==> config.mk <==
export PLATFORM = asap7
export DESIGN_NAME = udma_spim_mch_reg_if
export DESIGN_NICKNAME = d
export VERILOG_FILES = /design/src/rtl/udma_spim_mch_reg_if.sv
export SDC_FILE = /design/constraint.sdc
export NUM_CORES = 1
export LEC_CHECK = 0
export BUFFER_PORTS_ARGS = -buffer_cell BUFx2_ASAP7_75t_R
export CAP_MARGIN = 20
export CORE_MARGIN = 1
export CORE_UTILIZATION = 25
export CORNER = TC
export DETAILED_ROUTE_END_ITERATION = 7
export SKIP_CTS_REPAIR_TIMING = 1
export SLEW_MARGIN = 5
export SYNTH_ARGS = -nofsm -noshare
export SYNTH_HDL_FRONTEND = slang
export SYNTH_SLANG_ARGS = --single-unit
==> constraint.sdc <==
# times in ps, capacitances in fF
create_clock -name clk_i -period 486 [get_ports clk_i]
set_input_delay 72.9 -clock clk_i [delete_from_list [all_inputs] [get_ports clk_i]]
set_output_delay 72.9 -clock clk_i [all_outputs]
set_load 5 [all_outputs]
==> src/rtl/udma_spim_mch_reg_if.sv <==
// Multi-channel register interface for the uDMA SPI master: per-channel
// address/size/config registers, in-stream setup decode and deferred enables.
module udma_spim_mch_reg_if #(
  parameter int L2_AWIDTH_NOAL = 12,
  parameter int TRANS_SIZE     = 16,
  parameter int NCH            = 3
) (
  input  logic                           clk_i,
  input  logic                           rstn_i,
  input  logic [31:0]                    cfg_data_i,
  input  logic [4:0]                     cfg_addr_i,
  input  logic                           cfg_valid_i,
  input  logic                           cfg_rwn_i,
  output logic [31:0]                    cfg_data_o,
  output logic                           cfg_ready_o,
  output logic [NCH*L2_AWIDTH_NOAL-1:0]  cfg_startaddr_o,
  output logic [NCH*TRANS_SIZE-1:0]      cfg_size_o,
  output logic [NCH*2-1:0]               cfg_datasize_o,
  output logic [NCH-1:0]                 cfg_continuous_o,
  output logic [NCH-1:0]                 cfg_en_o,
  output logic [NCH-1:0]                 cfg_clr_o,
  input  logic [NCH-1:0]                 cfg_en_i,
  input  logic [NCH-1:0]                 cfg_pending_i,
  input  logic [NCH*L2_AWIDTH_NOAL-1:0]  cfg_curr_addr_i,
  input  logic [NCH*TRANS_SIZE-1:0]      cfg_bytes_left_i,
  input  logic [31:0]                    udma_cmd_i,
  input  logic                           udma_cmd_valid_i,
  input  logic                           udma_cmd_ready_i
);

  localparam int          AW      = L2_AWIDTH_NOAL;
  localparam int          TS      = TRANS_SIZE;
  localparam logic [3:0]  CMD_UCA = 4'hD;
  localparam logic [3:0]  CMD_UCS = 4'hE;
  localparam logic [3:0]  NCH_W   = 4'(NCH);

  typedef enum logic [1:0] {ST_IDLE, ST_HELD, ST_FIRE} state_e;

  logic [3:0]  cmd_op;
  logic [2:0]  cmd_ch;
  logic        cmd_fire;
  logic        cmd_ch_ok;
  logic        wr_en;
  logic [31:0] rdata_ch [NCH];

  assign cmd_op    = udma_cmd_i[31:28];
  assign cmd_ch    = udma_cmd_i[27:25];
  assign cmd_fire  = udma_cmd_valid_i & udma_cmd_ready_i & ((cmd_op == CMD_UCA) | (cmd_op == CMD_UCS));
  assign cmd_ch_ok = ({1'b0, cmd_ch} < NCH_W);

  // A colliding bus write is stalled rather than dropped; the master retries.
  assign wr_en       = cfg_valid_i & ~cfg_rwn_i & ~cmd_fire;
  assign cfg_ready_o = ~(cfg_valid_i & ~cfg_rwn_i & cmd_fire);

  always_comb begin
    cfg_data_o = 32'h0;
    for (int c = 0; c < NCH; c++) begin
      if (cfg_addr_i[4:2] == 3'(c)) cfg_data_o = rdata_ch[c];
    end
  end

  for (genvar c = 0; c < NCH; c++) begin : g_ch
    logic [AW-1:0] saddr_q, saddr_d, snap_saddr_q, snap_saddr_d;
    logic [TS-1:0] size_q, size_d, snap_size_q, snap_size_d;
    logic [1:0]    ds_q, ds_d;
    logic          cont_q, cont_d, ovf_q, ovf_d, en_q, en_d, clr_q, clr_d;
    state_e        state_q, state_d;
    logic          wr_sel, cmd_sel, req, clr, blocked;

    assign wr_sel  = wr_en & (cfg_addr_i[4:2] == 3'(c));
    assign cmd_sel = cmd_fire & cmd_ch_ok & (cmd_ch == 3'(c));
    assign clr     = wr_sel & (cfg_addr_i[1:0] == 2'd2) & cfg_data_i[5];
    assign req     = (wr_sel & (cfg_addr_i[1:0] == 2'd2) & cfg_data_i[4] & ~cfg_data_i[5])
                   | (cmd_sel & (cmd_op == CMD_UCS));
    assign blocked = cfg_en_i[c] & cfg_pending_i[c];

    always_comb begin
      saddr_d = saddr_q;
      size_d  = size_q;
      ds_d    = ds_q;
      cont_d  = cont_q;
      if (wr_sel) begin
        case (cfg_addr_i[1:0])
          2'd0:    saddr_d = cfg_data_i[AW-1:0];
          2'd1:    size_d  = cfg_data_i[TS-1:0];
          2'd2:    begin cont_d = cfg_data_i[0]; ds_d = cfg_data_i[2:1]; end
          default: ;
        endcase
      end
      if (cmd_sel & (cmd_op == CMD_UCA)) saddr_d = udma_cmd_i[AW-1:0];
      if (cmd_sel & (cmd_op == CMD_UCS)) begin
        size_d = udma_cmd_i[TS-1:0];
        ds_d   = udma_cmd_i[24:23];
      end
    end

    // Snapshot takes the post-edge values so a same-cycle setup command is captured.
    always_comb begin
      state_d      = state_q;
      en_d         = 1'b0;
      clr_d        = clr;
      ovf_d        = ovf_q;
      snap_saddr_d = snap_saddr_q;
      snap_size_d  = snap_size_q;
      if (wr_sel & (cfg_addr_i[1:0] == 2'd3) & cfg_data_i[0]) ovf_d = 1'b0;
      if (clr) begin
        state_d = ST_IDLE;
      end else begin
        case (state_q)
          ST_IDLE: if (req) begin
            if (blocked) begin
              state_d      = ST_HELD;
              snap_saddr_d = saddr_d;
              snap_size_d  = size_d;
            end else begin
              en_d = 1'b1;
            end
          end
          ST_HELD: begin
            if (req) ovf_d = 1'b1;
            if (~cfg_pending_i[c]) begin
              state_d = ST_FIRE;
              en_d    = 1'b1;
            end
          end
          ST_FIRE: begin
            if (req) ovf_d = 1'b1;
            state_d = ST_IDLE;
          end
          default: state_d = ST_IDLE;
        endcase
      end
    end

    always_ff @(posedge clk_i or negedge rstn_i) begin
      if (!rstn_i) begin
        saddr_q      <= '0;
        size_q       <= '0;
        ds_q         <= 2'b10;
        cont_q       <= 1'b0;
        snap_saddr_q <= '0;
        snap_size_q  <= '0;
        ovf_q        <= 1'b0;
        en_q         <= 1'b0;
        clr_q        <= 1'b0;
        state_q      <= ST_IDLE;
      end else begin
        saddr_q      <= saddr_d;
        size_q       <= size_d;
        ds_q         <= ds_d;
        cont_q       <= cont_d;
        snap_saddr_q <= snap_saddr_d;
        snap_size_q  <= snap_size_d;
        ovf_q        <= ovf_d;
        en_q         <= en_d;
        clr_q        <= clr_d;
        state_q      <= state_d;
      end
    end

    assign cfg_startaddr_o[c*AW +: AW] = (state_q == ST_IDLE) ? saddr_q : snap_saddr_q;
    assign cfg_size_o[c*TS +: TS]      = (state_q == ST_IDLE) ? size_q  : snap_size_q;
    assign cfg_datasize_o[c*2 +: 2]    = ds_q;
    assign cfg_continuous_o[c]         = cont_q;
    assign cfg_en_o[c]                 = en_q;
    assign cfg_clr_o[c]                = clr_q;

    assign rdata_ch[c] =
      (cfg_addr_i[1:0] == 2'd0) ? {{(32-AW){1'b0}}, cfg_curr_addr_i[c*AW +: AW]} :
      (cfg_addr_i[1:0] == 2'd1) ? {{(32-TS){1'b0}}, cfg_bytes_left_i[c*TS +: TS]} :
      (cfg_addr_i[1:0] == 2'd2) ? {26'h0, cfg_pending_i[c], cfg_en_i[c], 1'b0, ds_q, cont_q} :
                                  {30'h0, (state_q == ST_HELD), ovf_q};
  end

endmodule
==> out/summary.txt, run 1 <==
Top-area cell type share of the netlist area = 41.5%
Root buffer selected by CTS = BUFx8
Cell area after synthesis = 175 sq um
# fillers = 3,124
Slew HR = 19.9%
Final HPWL DP = 4.16 mm
Area growth syn-to-layout = 18.0%
GRT Util Overall = 8.41%
Worst-case clock skew = 7.66 ps
Data arrival time of the critical path = 369 ps
Clk sinks = 192
Critical path peak fanout = 45
Largest cells by area after synthesis = DFFASRHQNx1, OA21x2, NAND2x1, BUFx2, AOI21x1
HP Class = primary input to asynchronous set/reset pin
Worst-Skew Late Latency = 84 ps
PD cells = 6950 mW/mm^2
Port Buffer Count = 257
1st-iter DRT viols = 288
Die width = 28.5 microns
Inst Count DP = 1,838
Via/cell ratio = 7.69
Largest family of logic cells by synthesized area = compound AO/OA/AOI/OAI gates
Row cnt = 97
IO Count = 297
Yosys top cell by area = DFFASRHQNx1
Avg Inst Size Synth = 0.138 sq um
Fin util = 29.9%
RSZ-0062 raised after global routing = no
CTS tree = built
Initial core utilization = 25.4%
Setup violators final = 0
Total Power = 1440 uW
F_max = 2260 MHz
M3 Wirelength = 2.76 mm
Die Span Y = 28.5 microns
Avg WL per Cell = 3.10 microns
M4 WL = 674 microns
Adder-Cell Fraction of Synth Area = 0%
First-pass DRT Iterations = 4
Drt total wl = 5.79 mm
CP Data Required Time = 413 ps
Via count = 14,384
Critical Path Source Type = register
Crit. End Element = output port
Area fraction in compound gates after synthesis = 29.4%
Simple-gate portion of the synthesized area = 18.9%
Post-synth cell types = 44
Clock transition at the registers of the reported paths = 15 ps
First-pass GRT wire length = 8.11 mm
Maximum vdd drop = 0.00269 V
Primary FF master, synth = DFFASRHQNx1
RePlAce Congestion = 0.590
Most frequent cells in the layout = BUFx2, DFFASRHQNx1, TIEHIx1
PnR worst setup slack = 44.0 ps
Layout Cells excl Fill = 1,870
Min Tclk post-route = 442 ps
Async SR Flop Fraction = 100%
Leakage = 0.162 uW
Wire length on M2 = 1.99 mm
Sum Neg Setup Slack = 0 ps
Xor-xnor portion of the synthesized cell area = 0.366%
TritonCTS Buffers = 17
CTS H-tree lvls = 4
Diode count = 0
Number of global-route vias before repair = 12,520
Post-route antenna net violation count = 0
Largest net degree at the start of global routing = 87
Core region area = 692 sq um
Setup CP Type = register to output port
Fin crit share = 90.9%
Register area share after synthesis = 41.5%
Worst slack, placed = 49.2 ps
Max-Cap Viols = 0
Worst-Margin Slew = 256 ps
Total die area = 811 sq um
Max-slew violations = 0
Post-Syn Instances = 1,266
Nets = 1,779
DRC Markers = 0
Synth Register Bits = 192
GRT Residual Overflow = 0
Commonest non-fill, non-tap cell in the layout = BUFx2
Yosys warns = 1
Outcome = finished, final reports clean
Clk buf depth = 2
Share of cells above drive strength 1 = 37.6%
FF-to-FF path depth = 7
Fin. Hold Viols = 0
[through the flow]
stage                     area (sq um)  hold slack (ps)
after floorplan                    184             46.2
after global placement             199             58.6
after detailed placement           199             58.8
after CTS                          207             12.5
after global routing               207             4.35
final                              207             3.15
[state kept, by name, summed over array words and instances (netlist names)]
| name | count |
|---|---|
| g_ch.saddr_q | 36 |
| g_ch.en_q | 3 |
| g_ch.cont_q | 3 |
| g_ch.state_q | 6 |
| g_ch.ds_q | 6 |
| g_ch.ovf_q | 3 |
| g_ch.snap_size_q | 48 |
| g_ch.clr_q | 3 |
| g_ch.size_q | 48 |
| g_ch.snap_saddr_q | 36 |
[cells in the mapped netlist (2+ instances only)]
master,instances
DFFASRHQNx1,192
NAND2x1,185
OA21x2,179
BUFx2,112
AND3x1,70
INVx1,70
AOI21x1,57
AO21x1,54
AO32x1,53
BUFx3,38
AO22x1,35
OA211x2,35
OR4x1,30
AND2x2,26
NOR2x1,18
AO221x1,17
AO21x2,15
BUFx6f,11
OR2x2,9
OR3x1,9
AND4x1,8
OA22x2,7
XOR2x2,4
AO31x2,3
BUFx4f,3
OAI21x1,3
BUFx12f,2
INVx2,2
NAND3x1,2
NOR3x1,2
OR5x1,2
[logic make-up after synthesis]
| group | Yosys count |
|---|---|
| AO/OA/AOI/OAI | 463 |
| AND/OR/NAND/NOR | 366 |
| buffers and inverters | 239 |
| flip-flops | 192 |
| XOR/XNOR | 4 |
| other | 2 |
[cell type report]
cell class / instances / area [sq um] / share of cell area (%)
repair buffers: 289 / 21.8 / 10.5
multi-input cells: 833 / 85.3 / 41.2
tie cells: 208 / 9.10 / 4.40
clock buffers: 18 / 5.51 / 2.66
clock inverters: 14 / 2.13 / 1.03
flip-flops and latches: 192 / 72.8 / 35.2
well taps: 243 / 7.09 / 3.42
inverters: 73 / 3.27 / 1.58
[critical path, stage by stage, from the launching register on]
cell         delay (ps)
DFFASRHQNx1          55
BUFx3                35
NAND2x1              24
BUFx3                68
OA21x2               46
BUFx2                30
[where the power goes]
group	total [uW]	internal (uW)	switching, uW	leakage, uW
clock	474	260	214	0.0106
combinational	458	194	264	0.114
sequential	506	474	31.8	0.0369
total	1440	928	510	0.162
[routing by layer]
metal  up-vias  GRT usage [%]
M3        1135           16.6
M2        8048           18.4
M5           2           3.22
M4         281           3.10
M7           -              0
M1        4918              -
M6           0              0
[worst paths after layout]
check                                         from                 endpoint  slack, ps
worst max register to register  g_ch[0].state_q[0]  g_ch[0].snap_saddr_q[8]        139
worst min register to register      g_ch[0].cont_q           g_ch[0].cont_q         58
max in group asynchronous                   rstn_i   g_ch[2].snap_size_q[5]        305
min in group clk_i                  udma_cmd_i[24]          g_ch[0].ds_q[1]         17
worst max-delay path            g_ch[1].state_q[0]           cfg_size_o[17]         44
worst min-delay path                        rstn_i  g_ch[2].snap_size_q[10]          3
(Power assumes the default switching activity.)
==> inputs of run 2 (changes only) <==
--- a/config.mk
+++ b/config.mk
@@ -7,6 +7,7 @@
 export LEC_CHECK = 0
 export BUFFER_PORTS_ARGS = -buffer_cell BUFx2_ASAP7_75t_R
 export CAP_MARGIN = 20
+export CORE_ASPECT_RATIO = 0.75
 export CORE_MARGIN = 1
 export CORE_UTILIZATION = 25
 export CORNER = TC
==> constraint.sdc (replaced) <==
# times in ps, capacitances in fF
create_clock -name clk_i -period 486 [get_ports clk_i]
set_input_delay 24.3 -clock clk_i [delete_from_list [all_inputs] [get_ports clk_i]]
set_output_delay 24.3 -clock clk_i [all_outputs]
set_load 5 [all_outputs]
==> run 2 against run 1 <==
Effect of this change:
- the flow now finishes with violations (negative hold slack)
- global-route usage down 0.096 points
- routed wire length up 1.3%
- worst hold slack worse by 3.8 ps
- count of clock-buffer cells in the layout increased by 2
- worst setup slack improved by 41 ps
- critical path type unchanged
==> out/summary.txt, run 2 (synthesis results as in run 1) <==
Outcome = finished, violations left
Failing checks = negative hold slack
DRC Markers = 0 (unchanged)
Nets = 1,821 (+2.4%)
Most frequent cells in the layout = BUFx2, DFFASRHQNx1, TIEHIx1
PnR worst setup slack = 85.4 ps (+41.4 ps)
Post-route antenna net violation count = 0 (unchanged)
Row cnt = 84 (-13%)
Clk sinks = 192 (unchanged)
Root buffer selected by CTS = BUFx8
GRT Residual Overflow = 0 (unchanged)
Final HPWL DP = 4.21 mm (+1.2%)
1st-iter DRT viols = 369 (+28%)
CTS H-tree lvls = 4 (unchanged)
Leakage = 0.165 uW (+2.1%)
Clk buf depth = 2 (unchanged)
Setup violators final = 0 (unchanged)
Sum Neg Setup Slack = 0 ps (unchanged)
FF-to-FF path depth = 8 (+1)
CP Data Required Time = 462 ps (+49 ps)
Via/cell ratio = 7.97 (+3.7%)
Worst slack, placed = 96.4 ps (+47.2 ps)
First-pass GRT wire length = 8.16 mm (+0.59%)
Worst Hold Margin = -0.612 ps (-3.76 ps)
Clock transition at the registers of the reported paths = 16 ps (about the same)
RSZ-0062 raised after global routing = no
Worst-case clock skew = 8.29 ps (+0.623 ps)
Port Buffer Count = 257 (unchanged)
Number of global-route vias before repair = 12,633 (+0.90%)
Data arrival time of the critical path = 376 ps (+7 ps)
GRT Util Overall = 8.31% (-0.096 points)
Die Span Y = 24.9 microns (-12%)
IO Count = 297 (unchanged)
TritonCTS Buffers = 17 (unchanged)
Commonest non-fill, non-tap cell in the layout = BUFx2
Top flop regs = g_ch.size_q x48, g_ch.snap_size_q x48
Fin. Hold Viols = 1 (+1)
Die width = 32.6 microns (+14%)
PD cells = 6960 mW/mm^2 (+0.15%)
Setup CP Type = register to output port
F_max = 2500 MHz (+10%)
First-pass DRT Iterations = 4 (unchanged)
Core region area = 692 sq um (about the same)
Register area = 72.8 sq um (unchanged)
Via count = 14,991 (+4.2%)
Largest net degree at the start of global routing = 89 (+2.3%)
Diode count = 0 (unchanged)
Crit. End Element = output port
Share of cells above drive strength 1 = 39.2% (+1.6 points)
Drt total wl = 5.87 mm (+1.3%)
Maximum vdd drop = 0.00281 V (+4.6%)
Avg WL per Cell = 3.12 microns (+0.76%)
CTS tree = built
Worst-Margin Slew = 231 ps (-25.4 ps)
Total die area = 812 sq um (+0.14%)
Area occupied by multi-input gates = 85.3 sq um (unchanged)
Max-slew violations = 0 (unchanged)
Fin crit share = 82.4% (-8.5 points)
Max-Cap Viols = 0 (unchanged)
RePlAce Congestion = 0.563 (-4.6%)
Area growth syn-to-layout = 19.2%
Slew HR = 27.8% (+7.9 points)
Initial core utilization = 25.3% (about the same)
# fillers = 3,158 (+1.1%)
HP Class = primary input to asynchronous set/reset pin
Critical path peak fanout = 14 (-69%)
Critical Path Source Type = register
Min Tclk post-route = 401 ps (-41.4 ps)
Worst-Skew Late Latency = 85 ps (about the same)
[run 2: cell types whose count changed in the layout (fill, tap and decap cells not counted)]
cell | previous run | this run
BUFx2 | 256 | 301
BUFx3 | 28 | 23
BUFx6f | 4 | 6
BUFx8 | 1 | 3
CKINVDCx5p33 | 3 | 2
INVx3 | 0 | 2
INVx4 | 4 | 2
INVx5 | 2 | 5
INVx6 | 6 | 2
[run 2: cell type report]
cell class              instances  share of cell area, %
multi-input cells             833                   40.8
flip-flops and latches        192                   34.8
repair buffers                331                   11.9
tie cells                     208                   4.35
well taps                     211                   2.94
clock buffers                  20                   2.80
inverters                      73                   1.56
clock inverters                12                  0.774
[run 2: power breakdown]
part / switching, uW / internal [uW]
Sequential: 31.9 / 474
Combinational: 269 / 198
Clock: 210 / 270
Total: 512 / 942
[run 2: worst max-delay path: stages, from the launching register on]
cell         delay (ps)
DFFASRHQNx1          79
NAND2x1              93
BUFx3                60
AOI21x1              18
BUFx2                31
[run 2: path summary, 6_finish.rpt]
| kind | start | endpoint | slack, ps |
|---|---|---|---|
| setup / recovery | g_ch[0].state_q[0] | cfg_size_o[11] | 85 |
| hold / removal | rstn_i | g_ch[2].saddr_q[6] | -0.6 |
| setup reg to reg | g_ch[2].state_q[0] | g_ch[2].snap_size_q[12] | 131 |
| hold reg to reg | g_ch[0].cont_q | g_ch[0].cont_q | 57 |
| max in group asynchronous | rstn_i | g_ch[0].snap_size_q[6] | 334 |
| min in group clk_i | cfg_data_i[5] | g_ch[2].saddr_q[5] | 0.9 |
[run 2: through the flow]
stage	hold slack (ps)	power, uW	instances	utilization, %	instance area [sq um]
global placement	56.4	976	1803	28.6	198
detailed placement	56.7	978	1803	28.6	198
CTS	-33.9	1450	1835	29.7	206
finish	-0.612	1450	1880	30.2	209
global route	0.459	1490	1880	30.2	209
floorplan	-2.37	862	1472	-	184
[run 2: layer usage]
| metal | wire length [microns] | part of all wire [%] | vias to the layer above | GRT usage (%) |
|---|---|---|---|---|
| M6 | 0 | 0 | 2 | 0 |
| M1 | - | - | 5002 | - |
| M7 | 0 | 0 | - | 0 |
| M3 | 2700 | 46 | 1285 | 15.6 |
| M2 | 2210 | 38 | 8443 | 19.9 |
| M4 | 714 | 12 | 257 | 3.11 |
| M5 | 247 | 4.2 | 2 | 2.15 |
==> inputs of run 3 (changes only) <==
==> constraint.sdc (replaced) <==
# times in ps, capacitances in fF
create_clock -name clk_i -period 360 [get_ports clk_i]
set_input_delay 18 -clock clk_i [delete_from_list [all_inputs] [get_ports clk_i]]
set_output_delay 18 -clock clk_i [all_outputs]
set_load 5 [all_outputs]
==> run 3 against run 2 <==
Effect of this change:
- the run now ends clean
- worst setup slack worse by 79 ps
- routed wire length is 2.4% higher
- clock power is 35% higher
- critical path depth grew 3
- utilization rose by 0.84 points
- cell area up 2.8%
- via count rose by 0.85%
- first-iteration DRC count grew 7.9%
- worst hold slack better by 2.0 ps
- final cell count grew 3.8%
- clock skew up 0.57 ps
- count of clock-buffer cells in the layout grew 3
==> out/summary.txt, run 3 (synthesis results as in run 1) <==
Critical Path Source Type = register
Fin. Hold Viols = 0 (-1)
FF-to-FF path depth = 7 (-1)
Inst Count DP = 1,824 (+1.2%)
Via count = 15,119 (+0.85%)
Commonest non-fill, non-tap cell in the layout = BUFx2
Min Tclk post-route = 353 ps
Post-route antenna net violation count = 0 (unchanged)
Initial core utilization = 25.3% (unchanged)
TritonCTS Buffers = 17 (unchanged)
Outcome = finished, final reports clean
Root buffer selected by CTS = BUFx8
Max-slew violations = 0 (unchanged)
Critical path peak fanout = 4 (-10)
PD cells = 9230 mW/mm^2 (+33%)
Crit. End Element = output port
Nets = 1,892 (+3.9%)
PnR worst setup slack = 6.72 ps (-78.7 ps)
Max-Cap Viols = 0 (unchanged)
Critical Path Max Stage Delay = 69 ps (-23 ps)
Cell count along the critical path = 7 (+3)
Worst-Margin Slew = 149 ps (-81.7 ps)
Die width = 32.6 microns (unchanged)
Worst slack, placed = 28.7 ps (-67.7 ps)
Final instance area = 215 sq um (+2.8%)
Cells along the critical path = INVx1, AND2x4, OR3x1, OA211x2, AO221x1, AO32x1, BUFx3
GRT Residual Overflow = 0 (unchanged)
Clock transition at the registers of the reported paths = 15 ps (about the same)
Drt total wl = 6.01 mm (+2.4%)
Reg-to-reg endpoint = g_ch[1].snap_size_q[11]
CTS tree = built
Clk buf depth = 2 (unchanged)
# fillers = 3,195 (+1.2%)
Maximum vdd drop = 0.00369 V (+31%)
GRT Util Overall = 8.50% (+0.19 points)
Die Span Y = 24.9 microns (unchanged)
DRC Markers = 0 (unchanged)
RSZ-0062 raised after global routing = yes
Crit. Startpoint = g_ch[0].state_q[0]
Setup crit end = cfg_data_o[1]
Worst-Skew Late Latency = 86 ps (about the same)
Final HPWL DP = 4.31 mm (+2.4%)
First-pass DRT Iterations = 4 (unchanged)
Sum Neg Setup Slack = 0 ps (unchanged)
Cell Area, Placed = 200 sq um (+0.90%)
Port Buffer Count = 257 (unchanged)
Area growth syn-to-layout = 22.5%
CP Buf/Inv Count = 2 (unchanged)
Core region area = 692 sq um (unchanged)
R2r startpoint = g_ch[1].state_q[0]
Data arrival time of the critical path = 335 ps (-41 ps)
Leakage = 0.173 uW (+5.0%)
Diode count = 0 (unchanged)
Critical-path top delay cell = DFFASRHQNx1
Largest net degree at the start of global routing = 87 (-2.2%)
First-pass GRT wire length = 8.30 mm (+1.7%)
Layout Cells excl Fill = 1,951 (+3.8%)
CP Data Required Time = 342 ps (-120 ps)
RePlAce Congestion = 0.568 (+0.96%)
Fin crit share = 98.1%
Most frequent cells in the layout = BUFx2, DFFASRHQNx1, TIEHIx1
IO Count = 297 (unchanged)
Top flop regs = g_ch.size_q x48, g_ch.snap_size_q x48
Fin util = 31.0% (+0.84 points)
Worst-case clock skew = 8.85 ps (+0.569 ps)
Share of cells above drive strength 1 = 41.7% (+2.5 points)
1st-iter DRT viols = 398 (+7.9%)
HP Class = primary input to register
Total die area = 812 sq um (unchanged)
Setup violators final = 0 (unchanged)
Number of global-route vias before repair = 12,767 (+1.1%)
Avg WL per Cell = 3.08 microns (-1.3%)
Internal reg-to-reg setup slack = 55 ps (-76 ps)
Slew HR = 53.4% (+26 points)
CTS H-tree lvls = 4 (unchanged)
F_max = 2830 MHz
Via/cell ratio = 7.75 (-2.8%)
Setup CP Type = register to output port
Row cnt = 84 (unchanged)
Family with the most delay on the worst path = compound AO/OA/AOI/OAI gates
Clk sinks = 192 (unchanged)
Hold Startpoint = udma_cmd_i[8]
## run 3: layout make-up
type / instances / area (sq um) / share of cell area, %
clock buffer: 23 / 6.27 / 2.92
sequential: 192 / 72.8 / 33.9
tap: 211 / 6.15 / 2.86
clock inverter: 9 / 1.05 / 0.489
timing repair buffer: 402 / 30.9 / 14.4
inverter: 73 / 3.27 / 1.52
multi-input combinational: 833 / 85.3 / 39.7
tie: 208 / 9.10 / 4.23
## run 3: routing by layer
metal | vias up | share of wire (%) | track usage, % | routed length, microns
M1 | 5144 | - | - | -
M2 | 8364 | 36 | 19.8 | 2150
M3 | 1337 | 45 | 15.5 | 2700
M4 | 268 | 15 | 3.90 | 873
M5 | 4 | 4.8 | 2.66 | 286
M6 | 2 | 0 | 0 | 0
M7 | - | 0 | 0 | 0
## run 3: worst register-to-register path, stage delays in order, from the launching register on
cell and delay, ps:
DFFASRHQNx1 62, BUFx3 37, AND2x2 32, NAND3x1 14
AO221x2 49, BUFx6f 35, NAND2x1 32, OA21x2 24
## run 3: worst min path at each step
stage                         endpoint  cells past startpoint
detailed placement  g_ch[1].state_q[0]                      3
finish               g_ch[0].size_q[8]                      3
global placement    g_ch[1].state_q[0]                      3
CTS                    g_ch[2].ds_q[0]                      2
floorplan              g_ch[0].ds_q[1]                      0
global route           g_ch[1].ds_q[0]                      4
## run 3: where the power goes
group,switching (uW),internal [uW]
clock network,271,379
registers,43.0,641
logic,367,282
total,682,1300
## run 3: stage by stage
step	hold WS, ps	total power [uW]
after floorplan	-8.67	1160
after global placement	50.0	1320
after detailed placement	50.6	1320
after CTS	-40.5	1970
after global routing	-0.328	2040
final	1.37	1980
